$ cat config.mk
export PLATFORM = ihp-sg13g2
export DESIGN_NAME = usb_rx_decoder_flat
export DESIGN_NICKNAME = d
export VERILOG_FILES = /design/src/rtl/usb_rx_pkg.sv /design/src/rtl/usb_rx_decoder_if.sv /design/src/rtl/usb_rx_sampler.sv /design/src/rtl/usb_rx_decoder.sv /design/src/flat_wrapper.sv
export SDC_FILE = /design/constraint.sdc
export NUM_CORES = 1
export LEC_CHECK = 0
export ABC_AREA = 1
export BUFFER_PORTS_ARGS = -buffer_cell sg13g2_buf_2
export CAP_MARGIN = 20
export CORE_ASPECT_RATIO = 1.4
export CORE_MARGIN = 25
export CORE_UTILIZATION = 35
export DETAILED_ROUTE_END_ITERATION = 10
export MAX_ROUTING_LAYER = Metal4
export PLACE_DENSITY_LB_ADDON = 0.12
export SYNTH_ARGS = -nofsm -noshare
export SYNTH_HDL_FRONTEND = slang
export SYNTH_HIERARCHICAL = 1
export SYNTH_SLANG_ARGS = --single-unit
export TNS_END_PERCENT = 100
$ cat constraint.sdc
create_clock -name clk -period 1.45 [get_ports clk]
set_input_delay 0.145 -clock clk [delete_from_list [all_inputs] [get_ports clk]]
set_output_delay 0.145 -clock clk [all_outputs]
set_load 0.02 [all_outputs]
$ cat src/rtl/usb_rx_pkg.sv
// Shared types and constants for the USB receive decoder: FSM states,
// decoded line states and the CRC16 constants with a bit-serial step helper.
package usb_rx_pkg;

  typedef enum logic [2:0] {IDLE, SYNC, RECEIVE, EOP1, EOP2, ERR} rx_state_t;

  localparam logic [1:0] LINE_J   = 2'b10;
  localparam logic [1:0] LINE_K   = 2'b01;
  localparam logic [1:0] LINE_SE0 = 2'b00;

  localparam logic [15:0] CRC16_POLY     = 16'h8005;
  localparam logic [15:0] CRC16_INIT     = 16'hFFFF;
  localparam logic [15:0] CRC16_RESIDUAL = 16'h800D;

  // One wire bit into the left-shifting CRC16 register
  function automatic logic [15:0] crc16_step(input logic [15:0] crc, input logic b);
    crc16_step = {crc[14:0], 1'b0} ^ ((crc[15] ^ b) ? CRC16_POLY : 16'h0000);
  endfunction

endpackage

$ cat src/rtl/usb_rx_decoder_if.sv
// Line inputs and decoded-byte outputs of the USB receive decoder.
// USB_RX_CRC16_EN adds the crc_error flag.
interface usb_rx_decoder_if;
  logic       d_plus;
  logic       d_minus;
  logic [7:0] rx_data;
  logic       rx_data_valid;
  logic       rx_active;
  logic       rx_eop;
  logic       rx_error;
`ifdef USB_RX_CRC16_EN
  logic       crc_error;

  modport master (input d_plus, d_minus,
                  output rx_data, rx_data_valid, rx_active, rx_eop, rx_error, crc_error);
  modport slave  (output d_plus, d_minus,
                  input rx_data, rx_data_valid, rx_active, rx_eop, rx_error, crc_error);
`else
  modport master (input d_plus, d_minus,
                  output rx_data, rx_data_valid, rx_active, rx_eop, rx_error);
  modport slave  (output d_plus, d_minus,
                  input rx_data, rx_data_valid, rx_active, rx_eop, rx_error);
`endif
endinterface

$ cat src/rtl/usb_rx_sampler.sv
// Synchronises D+/D-, tracks bit phase from line transitions and strobes
// the held line state at mid-bit.
module usb_rx_sampler
  import usb_rx_pkg::*;
#(
  parameter int BIT_PERIOD = 8
) (
  input  logic       clk,
  input  logic       n_rst,
  input  logic       d_plus,
  input  logic       d_minus,
  output logic       strobe,
  output logic [1:0] line
);
  localparam int PW = $clog2(BIT_PERIOD);

  logic [1:0]    dp_sync, dm_sync;
  logic [1:0]    line_now, line_q;
  logic [PW-1:0] phase;

  // 11 is not a legal differential state; it is folded into SE0
  assign line_now = (dp_sync[1] ^ dm_sync[1]) ? {dp_sync[1], dm_sync[1]} : LINE_SE0;

  always_ff @(posedge clk or negedge n_rst) begin
    if (!n_rst) begin
      dp_sync <= 2'b11;
      dm_sync <= 2'b00;
      line_q  <= LINE_J;
      phase   <= '0;
    end else begin
      dp_sync <= {dp_sync[0], d_plus};
      dm_sync <= {dm_sync[0], d_minus};
      line_q  <= line_now;
      if (line_now != line_q || phase == PW'(BIT_PERIOD - 1))
        phase <= '0;
      else
        phase <= phase + 1'b1;
    end
  end

  assign strobe = (phase == PW'(BIT_PERIOD / 2));
  assign line   = line_q;

endmodule

$ cat src/rtl/usb_rx_decoder.sv
// USB receive decoder: NRZI decode, bit unstuffing, SYNC/EOP framing and
// byte assembly. Define USB_RX_CRC16_EN for DATA-packet CRC16 checking.
module usb_rx_decoder
  import usb_rx_pkg::*;
#(
  parameter int         BIT_PERIOD  = 8,
  parameter logic [7:0] SYNC_BYTE   = 8'h80,
  parameter int         STUFF_LIMIT = 6
) (
  input logic               clk,
  input logic               n_rst,
  usb_rx_decoder_if.master  bus
);
  localparam int OW = $clog2(STUFF_LIMIT + 1);

  rx_state_t     state, state_n;
  logic          strobe;
  logic [1:0]    line, prev_line;
  logic [7:0]    shift, shift_nx;
  logic [2:0]    bit_cnt;
  logic [OW-1:0] ones_cnt;
  logic          j_cnt, eop_ok;
  logic          eop_p, err_p, valid_p;
  logic [7:0]    rx_data_q;
  logic          valid_q, active_q, eop_q, err_q;

  usb_rx_sampler #(.BIT_PERIOD(BIT_PERIOD)) u_sampler (
    .clk    (clk),
    .n_rst  (n_rst),
    .d_plus (bus.d_plus),
    .d_minus(bus.d_minus),
    .strobe (strobe),
    .line   (line)
  );

  logic is_se0, is_j, is_k, nrzi_bit, in_pkt, data_stb, stuff_slot;
  logic bit_take, stuff_err, byte_done;
  assign is_se0     = (line == LINE_SE0);
  assign is_j       = (line == LINE_J);
  assign is_k       = (line == LINE_K);
  assign nrzi_bit   = (line == prev_line);
  assign in_pkt     = (state == SYNC) || (state == RECEIVE);
  assign data_stb   = strobe && !is_se0;
  assign stuff_slot = (ones_cnt == OW'(STUFF_LIMIT));
  // A bit enters the shifter on the SYNC-opening K or any non-stuff slot
  assign bit_take   = data_stb && (((state == IDLE) && is_k) || (in_pkt && !stuff_slot));
  assign stuff_err  = data_stb && in_pkt && stuff_slot && nrzi_bit;
  assign byte_done  = bit_take && in_pkt && (bit_cnt == 3'd7);
  assign shift_nx   = {nrzi_bit, shift[7:1]};

  always_comb begin
    state_n = state;
    eop_p   = 1'b0;
    err_p   = 1'b0;
    valid_p = 1'b0;
    case (state)
      IDLE:    if (strobe && is_k) state_n = SYNC;
      SYNC:    if ((strobe && is_se0) || stuff_err) state_n = ERR;
               else if (byte_done) state_n = (shift_nx == SYNC_BYTE) ? RECEIVE : ERR;
      RECEIVE: if (strobe && is_se0) state_n = EOP1;
               else if (stuff_err)   state_n = ERR;
               else if (byte_done)   valid_p = 1'b1;
      EOP1:    if (strobe) state_n = is_se0 ? EOP2 : ERR;
      EOP2:    if (strobe && is_j) begin
                 state_n = IDLE;
                 eop_p   = eop_ok;
                 err_p   = !eop_ok;
               end else if (strobe && is_k) state_n = ERR;
      ERR:     if (strobe && is_j && j_cnt) state_n = IDLE;
      default: state_n = IDLE;
    endcase
    if (state_n == ERR && state != ERR) err_p = 1'b1;
  end

  always_ff @(posedge clk or negedge n_rst) begin
    if (!n_rst) begin
      state     <= IDLE;
      prev_line <= LINE_J;
      shift     <= '0;
      bit_cnt   <= '0;
      ones_cnt  <= '0;
      j_cnt     <= 1'b0;
      eop_ok    <= 1'b0;
      rx_data_q <= '0;
      valid_q   <= 1'b0;
      active_q  <= 1'b0;
      eop_q     <= 1'b0;
      err_q     <= 1'b0;
    end else begin
      state <= state_n;
      if (data_stb) prev_line <= line;
      if (bit_take) begin
        shift    <= shift_nx;
        bit_cnt  <= (state == IDLE) ? 3'd1 : bit_cnt + 3'd1;
        ones_cnt <= nrzi_bit ? ones_cnt + 1'b1 : '0;
      end else if (data_stb && in_pkt && stuff_slot) begin
        ones_cnt <= '0;
      end
      if (state == RECEIVE && strobe && is_se0) eop_ok <= (bit_cnt == 3'd0);
      j_cnt <= (state == ERR) ? (strobe ? is_j : j_cnt) : 1'b0;
      if (valid_p) rx_data_q <= shift_nx;
      valid_q  <= valid_p;
      eop_q    <= eop_p;
      err_q    <= err_p;
      active_q <= (state_n == RECEIVE) || (state_n == EOP1) || (state_n == EOP2);
    end
  end

  assign bus.rx_data       = rx_data_q;
  assign bus.rx_data_valid = valid_q;
  assign bus.rx_active     = active_q;
  assign bus.rx_eop        = eop_q;
  assign bus.rx_error      = err_q;

`ifdef USB_RX_CRC16_EN
  logic [15:0] crc;
  logic        pid_seen, pid_is_data, crc_err_q;

  always_ff @(posedge clk or negedge n_rst) begin
    if (!n_rst) begin
      crc         <= CRC16_INIT;
      pid_seen    <= 1'b0;
      pid_is_data <= 1'b0;
      crc_err_q   <= 1'b0;
    end else begin
      if (state == SYNC) begin
        crc      <= CRC16_INIT;
        pid_seen <= 1'b0;
      end else if (state == RECEIVE && bit_take) begin
        if (pid_seen) crc <= crc16_step(crc, nrzi_bit);
        if (byte_done && !pid_seen) begin
          pid_seen    <= 1'b1;
          pid_is_data <= (shift_nx[1:0] == 2'b11);
        end
      end
      crc_err_q <= eop_p && pid_is_data && (crc != CRC16_RESIDUAL);
    end
  end

  assign bus.crc_error = crc_err_q;
`endif

endmodule
$ cat src/flat_wrapper.sv
// flat-port wrapper written by rule: the top's interface ports become plain ports
module usb_rx_decoder_flat import usb_rx_pkg::*;
#(
  parameter int         BIT_PERIOD  = 8,
  parameter logic [7:0] SYNC_BYTE   = 8'h80,
  parameter int         STUFF_LIMIT = 6
)
  (clk, n_rst, bus_d_plus, bus_d_minus, bus_rx_data, bus_rx_data_valid, bus_rx_active, bus_rx_eop, bus_rx_error);
  usb_rx_decoder_if bus_i ();
  input logic clk;
  input logic n_rst;
  input wire logic [$bits(bus_i.d_plus)-1:0] bus_d_plus;
  input wire logic [$bits(bus_i.d_minus)-1:0] bus_d_minus;
  output wire logic [$bits(bus_i.rx_data)-1:0] bus_rx_data;
  output wire logic [$bits(bus_i.rx_data_valid)-1:0] bus_rx_data_valid;
  output wire logic [$bits(bus_i.rx_active)-1:0] bus_rx_active;
  output wire logic [$bits(bus_i.rx_eop)-1:0] bus_rx_eop;
  output wire logic [$bits(bus_i.rx_error)-1:0] bus_rx_error;
  assign bus_i.d_plus = bus_d_plus;
  assign bus_i.d_minus = bus_d_minus;
  assign bus_rx_data = bus_i.rx_data;
  assign bus_rx_data_valid = bus_i.rx_data_valid;
  assign bus_rx_active = bus_i.rx_active;
  assign bus_rx_eop = bus_i.rx_eop;
  assign bus_rx_error = bus_i.rx_error;
  usb_rx_decoder #(.BIT_PERIOD(BIT_PERIOD), .SYNC_BYTE(SYNC_BYTE), .STUFF_LIMIT(STUFF_LIMIT)) u_core (.clk(clk), .n_rst(n_rst), .bus(bus_i));
endmodule
==> flow_summary.ini, run 1 <==
[clock_tree]
cts.reportedPaths.clkPinSlew_ns = 0.04
cts_tree = built
cts_htree_levels = 3
numCtsBuffers = 9
cts_sinks = 41
clkLatencyLatePin_ns = 0.23
clockRootBuffer = buf_4
cts.path.max_buffers = 2

[critical_path]
worstSetupPathType = flip-flop to flip-flop
slowest_delay_ns = 0.29
worstPathCellList = inv_4 -> nor3_2 -> nor2_2 -> nor2_2 -> nand3_1 -> nor2_2 -> buf_1 -> mux2_2
cp_slowest_cell = dfrbpq_1
cp-end-kind = flip-flop
worstPathRequired_ns = 1.56
path_common_cell = nor2_2
critical_path_arrival_ns = 1.44
critPathMaxFanout = 6
cp-start-kind = flip-flop

[run]
drv_cap = 0

[place]
dpl.hpwl_um = 4083
pre_cts_slack_ns = 0.04311
numPortBuffers = 15
place_congestion = 0.5749

[timing]
period_needed_ns = 1.330
rsz0062_at_grt = false
worst_slack_ns = 0.1198
drv_fanout = 0
finalCritPeriodShare_pct = 91.74
hold_viol = 0
worstMarginPinSlew_ns = 0.2359
slew_viol_final = 0
setup_tns_ns = 0
relSlewSlack_pct = 90.59
fmaxAchievable_mhz = 751.8
setup_violations = 0
skew_ns = 0.003784

[layout]
fill_cells = 607
antenna_cells = 0
syn_to_final_growth_pct = 14.17
most-common-layout-cells = dfrbpq_1 (41), nand2_1 (37), inv_1 (35)
final_common_cell = dfrbpq_1
fin_nets = 259
drive_gt1_share_pct = 22.31

[grt]
grt_pass1_wl_um = 8755
grt_pass1_vias = 1478
grt_usage_pct = 4.938
grt_max_degree = 9
antenna_found_initial = 0
gr-total-overflow = 0

[yosys]
synth_seq_cells = 41
ys_seq_area_share_pct = 57.69
synthCells = 208
synth_cell_types = 25
synth_area_per_cell_sq_um = 16.74
syn_area_sq_um = 3482
yosys_warnings = 5
syn_nets = 212

[routing]
routed_via_density = 5.408
drt_iter0_drc = 89
routedWlPerCell_um = 20.70
wl_um = 5382
dr.pass1.iters = 2
drcViolationCount = 0
vias = 1406
ant_nets = 0

[die]
fp.coreArea_sq_um = 9471
fp-row-count = 30
die_area_sq_um = 22560
nWellTaps = 0
start_util_pct = 36.76
die_w_um = 134.3
fp.dieH_um = 168.0
ios = 16

[min_path]
hp-class = input pin to async pin

[power]
power.density_nw_per_um2 = 622.6
p_leak_nw = 356.2
p_total_mw = 2.475
peakVddDrop_uv = 6112

[status]
status = finished, final reports clean
-- registers in the layout, summed over array words and instances, names as in the netlist --
signal                    count
u_core/bit_cnt                3
u_core/bus.rx_active          1
u_core/bus.rx_data            8
u_core/bus.rx_data_valid      1
u_core/bus.rx_eop             1
u_core/bus.rx_error           1
u_core/eop_ok                 1
u_core/j_cnt                  1
u_core/ones_cnt               3
u_core/prev_line              2
u_core/shift                  7
u_core/state                  3
u_core/u_sampler/dm_sync      2
u_core/u_sampler/dp_sync      2
u_core/u_sampler/line         2
u_core/u_sampler/phase        3
-- report_power, final --
part           total (mW)  switching [mW]  internal, mW
Combinational       0.270           0.154         0.116
Clock               0.503           0.260         0.242
Sequential           1.70          0.0516          1.65
Total                2.47           0.466          2.01
-- metrics by stage --
stage	instance area (sq um)	std cells	hold slack (ns)	utilization, %
after CTS	3896	254	0.006737	41.13
after global placement	3710	237	0.1842	39.18
after detailed placement	3710	237	0.1842	39.18
after global routing	3975	260	0.1042	41.97
after floorplan	3482	208	0.1772	-
final	3975	260	0.1226	41.97
-- repair_timing --
| item | in CTS | in global routing |
|---|---|---|
| hold buffers | 1 | 1 |
| gates resized for setup | 0 | 7 |
| setup buffers | 0 | 5 |
| endpoints found under the setup margin | 0 | 15 |
| hold endpoints to repair | 1 | 1 |
-- synth_stat cells --
cell type / count / share of area, %
a21oi_2: 3 / 1.3
nand2_2: 3 / 0.94
nand3_1: 11 / 2.9
xor2_1: 3 / 1.3
o21ai_1: 14 / 3.6
nor2b_1: 4 / 1.0
nor3_2: 3 / 1.4
nand3b_1: 1 / 0.36
buf_8: 1 / 0.68
inv_2: 1 / 0.21
dfrbpq_1: 41 / 58
nor2_2: 8 / 2.5
xnor2_1: 4 / 1.7
a21oi_1: 10 / 2.6
nand2_1: 40 / 8.3
inv_4: 3 / 0.94
nand4_1: 2 / 0.63
a21o_1: 2 / 0.73
a22oi_1: 2 / 0.62
nor2_1: 14 / 2.9
nor3_1: 6 / 1.6
buf_1: 1 / 0.21
mux2_2: 2 / 1.1
inv_1: 28 / 4.4
a221oi_1: 1 / 0.42
-- worst max-delay path: cells and delay by family (launching register included) --
family,cells,cell delay [ns]
flip-flops,1,0.29
multiplexers,1,0.17
buffers and inverters,2,0.18
AND/OR/NAND/NOR,5,0.58
-- cell families (layout without fill, tap and decap cells) --
kind of cell	count (synthesis)	count (layout)	synth area share [%]
multiplexers	2	2	1.146
AND/OR/NAND/NOR	92	92	22.56
buffers and inverters	34	86	6.410
flip-flops	41	41	57.69
XOR/XNOR	7	7	2.918
AO/OA/AOI/OAI	32	32	9.274
-- cell type report --
type	instances	area [sq um]	share of cell area (%)
Sequential cell	41	2009	50.52
Multi-Input combinational cell	133	1276	32.09
Timing Repair Buffer	38	330.2	8.307
Inverter	32	192.3	4.838
Clock buffer	9	130.6	3.286
Clock inverter	7	38.10	0.9585
-- path summary, 6_finish.rpt --
kind                                             start                     endpoint  slack (ns)  cells past startpoint
hold reg to reg            u_core/u_sampler/dm_sync[0]  u_core/u_sampler/dm_sync[1]        0.20                      0
hold / removal                                   n_rst        u_core/bus.rx_data[3]        0.12                      1
setup reg to reg                       u_core/state[1]        u_core/bus.rx_data[0]        0.12                      8
setup / recovery                       u_core/state[1]        u_core/bus.rx_data[0]        0.12                      8
max in group asynchronous                        n_rst    u_core/u_sampler/phase[0]        0.86                      3
min in group clk           u_core/u_sampler/dm_sync[0]  u_core/u_sampler/dm_sync[1]        0.20                      0
-- layer usage --
layer / track usage (%) / vias up / wire length, um
Metal2: 9.012 / 601 / 3187
Metal1: - / 801 / -
Metal4: 0 / 0 / 11
Metal5: - / - / 0
Metal3: 5.619 / 4 / 2183
No activity file was read; power rests on OpenSTA's default activity.
==> run 2: changes to the inputs <==
Settings changed: CELL_PAD_IN_SITES_DETAIL_PLACEMENT set to 0, CELL_PAD_IN_SITES_GLOBAL_PLACEMENT set to 1.
==> run 2 against run 1 <==
  * Core utilization up 0.88 points
  * Clock skew about the same
  * Maximum frequency down 0.12%
  * Clock-buffer cell count unchanged
  * Total power up 0.50%
  * Cell count up 3.1%
  * Clock power up 1%
  * Global-route usage up 0.31 points
  * Final area up 2.1%
  * Sequential share of layout area down 1.0 points
  * Worst hold slack better by 0.012 ns
  * Register-to-register slack about the same
==> flow_summary.ini, run 2 (same netlist as run 1, synthesis figures left out) <==
[timing]
rsz0062_at_grt = true
fmaxAchievable_mhz = 750.9
worst_slack_ns = 0.1182
relSlewSlack_pct = 89.32
finalCritPeriodShare_pct = 91.85
worstMarginPinSlew_ns = 0.2677
setup_violations = 0
hold_viol = 0
skew_ns = 0.004151
slew_viol_final = 0
setup_tns_ns = 0
drv_fanout = 0
period_needed_ns = 1.332

[power]
pwr-share-clk_pct = 20.4
p_sw_share_pct = 19.29
power.density_nw_per_um2 = 612.8
p_int_mw = 2.007
p_leak_nw = 352.2
peakVddDrop_uv = 6596
p_sw_mw = 0.4797
power_frac_seq_pct = 68.5
combPwrFrac_pct = 11.1

[grt]
grt_max_degree = 9
grt_pass1_wl_um = 9302
grt_pass1_vias = 1523
antenna_found_initial = 0
gr-total-overflow = 0
grt_usage_pct = 5.252

[routing]
vias = 1463
dr.pass1.iters = 4
drcViolationCount = 0
routed_via_density = 5.459
drt_iter0_drc = 80
ant_nets = 0
wl_um = 5719
routedWlPerCell_um = 21.34

[min_path]
hp-class = input pin to async pin

[clock_tree]
cts_sinks = 41
clkLatencyLatePin_ns = 0.23
cts.reportedPaths.clkPinSlew_ns = 0.05
cts.path.max_buffers = 2
cts_tree = built
cts_htree_levels = 3
clockRootBuffer = buf_4
numCtsBuffers = 9

[die]
start_util_pct = 36.76
ios = 16
fp.dieH_um = 168.0
fp.coreArea_sq_um = 9471
fp-row-count = 30
die_w_um = 134.3
die_area_sq_um = 22560
nWellTaps = 0

[critical_path]
path_common_cell = nand2_1
r2r-end = u_core/bus.rx_error
timing.rr.start = u_core/u_sampler/phase[2]
critPathLaunch = u_core/u_sampler/phase[2]
cp.buffers_inverters = 3
cp_slowest_cell = dfrbpq_1
cp-end-kind = flip-flop
r2r_slack_ns = 0.12
worstSetupPathType = flip-flop to flip-flop
critical-path-top-delay-family = simple AND/OR/NAND/NOR gates
worstPathRequired_ns = 1.57
critical_path_arrival_ns = 1.45
cp-start-kind = flip-flop
critPathMaxFanout = 5
r2r_cells = 13
slowest_delay_ns = 0.20
worstPathCellList = inv_1 -> nor3_1 -> buf_2 -> nand2_1 -> nand2_1 -> nand2_1 -> nor2_2 -> nand3_1 -> nand2_1 -> inv_1 -> o21ai_1 -> nand2_1 -> nand2_1

[run]
drv_cap = 0

[layout]
final_common_cell = dfrbpq_1
most-common-layout-cells = dfrbpq_1 (41), nand2_1 (39), inv_1 (35)
largest_reg_flops = 8
antenna_cells = 0
drive_gt1_share_pct = 20.90
fin_nets = 267
fill_cells = 595
syn_to_final_growth_pct = 16.57

[place]
pre_cts_slack_ns = 0.07594
numPortBuffers = 15
place_congestion = 0.5798
dpl.hpwl_um = 4356

[status]
status = finished, final reports clean
[run 2: cell count changes in the layout (fill, tap and decap cells not counted), sizes merged]
cell and change:
buf +8
[run 2: metal layers]
metal | vias to the layer above | routed length, um | track usage (%)
Metal5 | - | 0 | -
Metal4 | 0 | 74 | 0
Metal3 | 21 | 2135 | 5.189
Metal2 | 627 | 3509 | 10.58
Metal1 | 815 | - | -
[run 2: final cells by class]
type / count / area (sq um) / share of cell area (%)
clock buffers: 9 / 130.6 / 3.219
clock inverters: 7 / 38.10 / 0.9388
inverters: 32 / 192.3 / 4.738
multi-input cells: 133 / 1272 / 31.34
flip-flops and latches: 41 / 2009 / 49.49
repair buffers: 46 / 417.3 / 10.28
[run 2: power groups by stage]
stage,clock network [mW],logic (mW),registers [mW]
floorplan,0,0.172,1.72
global placement,0,0.269,1.72
detailed placement,0,0.271,1.72
CTS,0.532,0.275,1.70
global route,0.583,0.312,1.71
finish,0.508,0.277,1.70
[run 2: worst max-delay path by stage]
stage	to	cells after the start
6_report	u_core/bus.rx_error	13
4_1_cts	u_core/bus.rx_data[4]	8
3_3_place_gp	u_core/bus.rx_data[1]	8
3_5_place_dp	u_core/bus.rx_data[4]	8
5_1_grt	u_core/bus.rx_error	13
2_1_floorplan	u_core/bus.rx_error	11
[run 2: through the flow]
| stage | std cells | instance area, sq um | hold slack, ns | total power, mW | util (%) |
|---|---|---|---|---|---|
| detailed placement | 248 | 3805 | 0.1858 | 1.995 | 40.17 |
| global route | 268 | 4059 | 0.1239 | 2.606 | 42.85 |
| floorplan | 208 | 3482 | 0.1772 | 1.894 | - |
| global placement | 248 | 3805 | 0.1846 | 1.991 | 40.17 |
| CTS | 265 | 3990 | 0.004314 | 2.510 | 42.13 |
| finish | 268 | 4059 | 0.1350 | 2.487 | 42.85 |
[run 2: repair_timing]
action,4_1_cts,5_1_grt
resized for setup,0,4
hold endpoints to repair,1,1
setup buffers,0,2
endpoints found under the setup margin,0,16
hold buffers,1,1
[run 2: worst register-to-register path, stage by stage (launching register included)]
cell and delay (ns):
dfrbpq_1 0.20, inv_1 0.04, nor3_1 0.09, buf_2 0.12, nand2_1 0.09, nand2_1 0.08
nand2_1 0.08, nor2_2 0.09, nand3_1 0.11, nand2_1 0.08, inv_1 0.05, o21ai_1 0.09
nand2_1 0.06, nand2_1 0.03
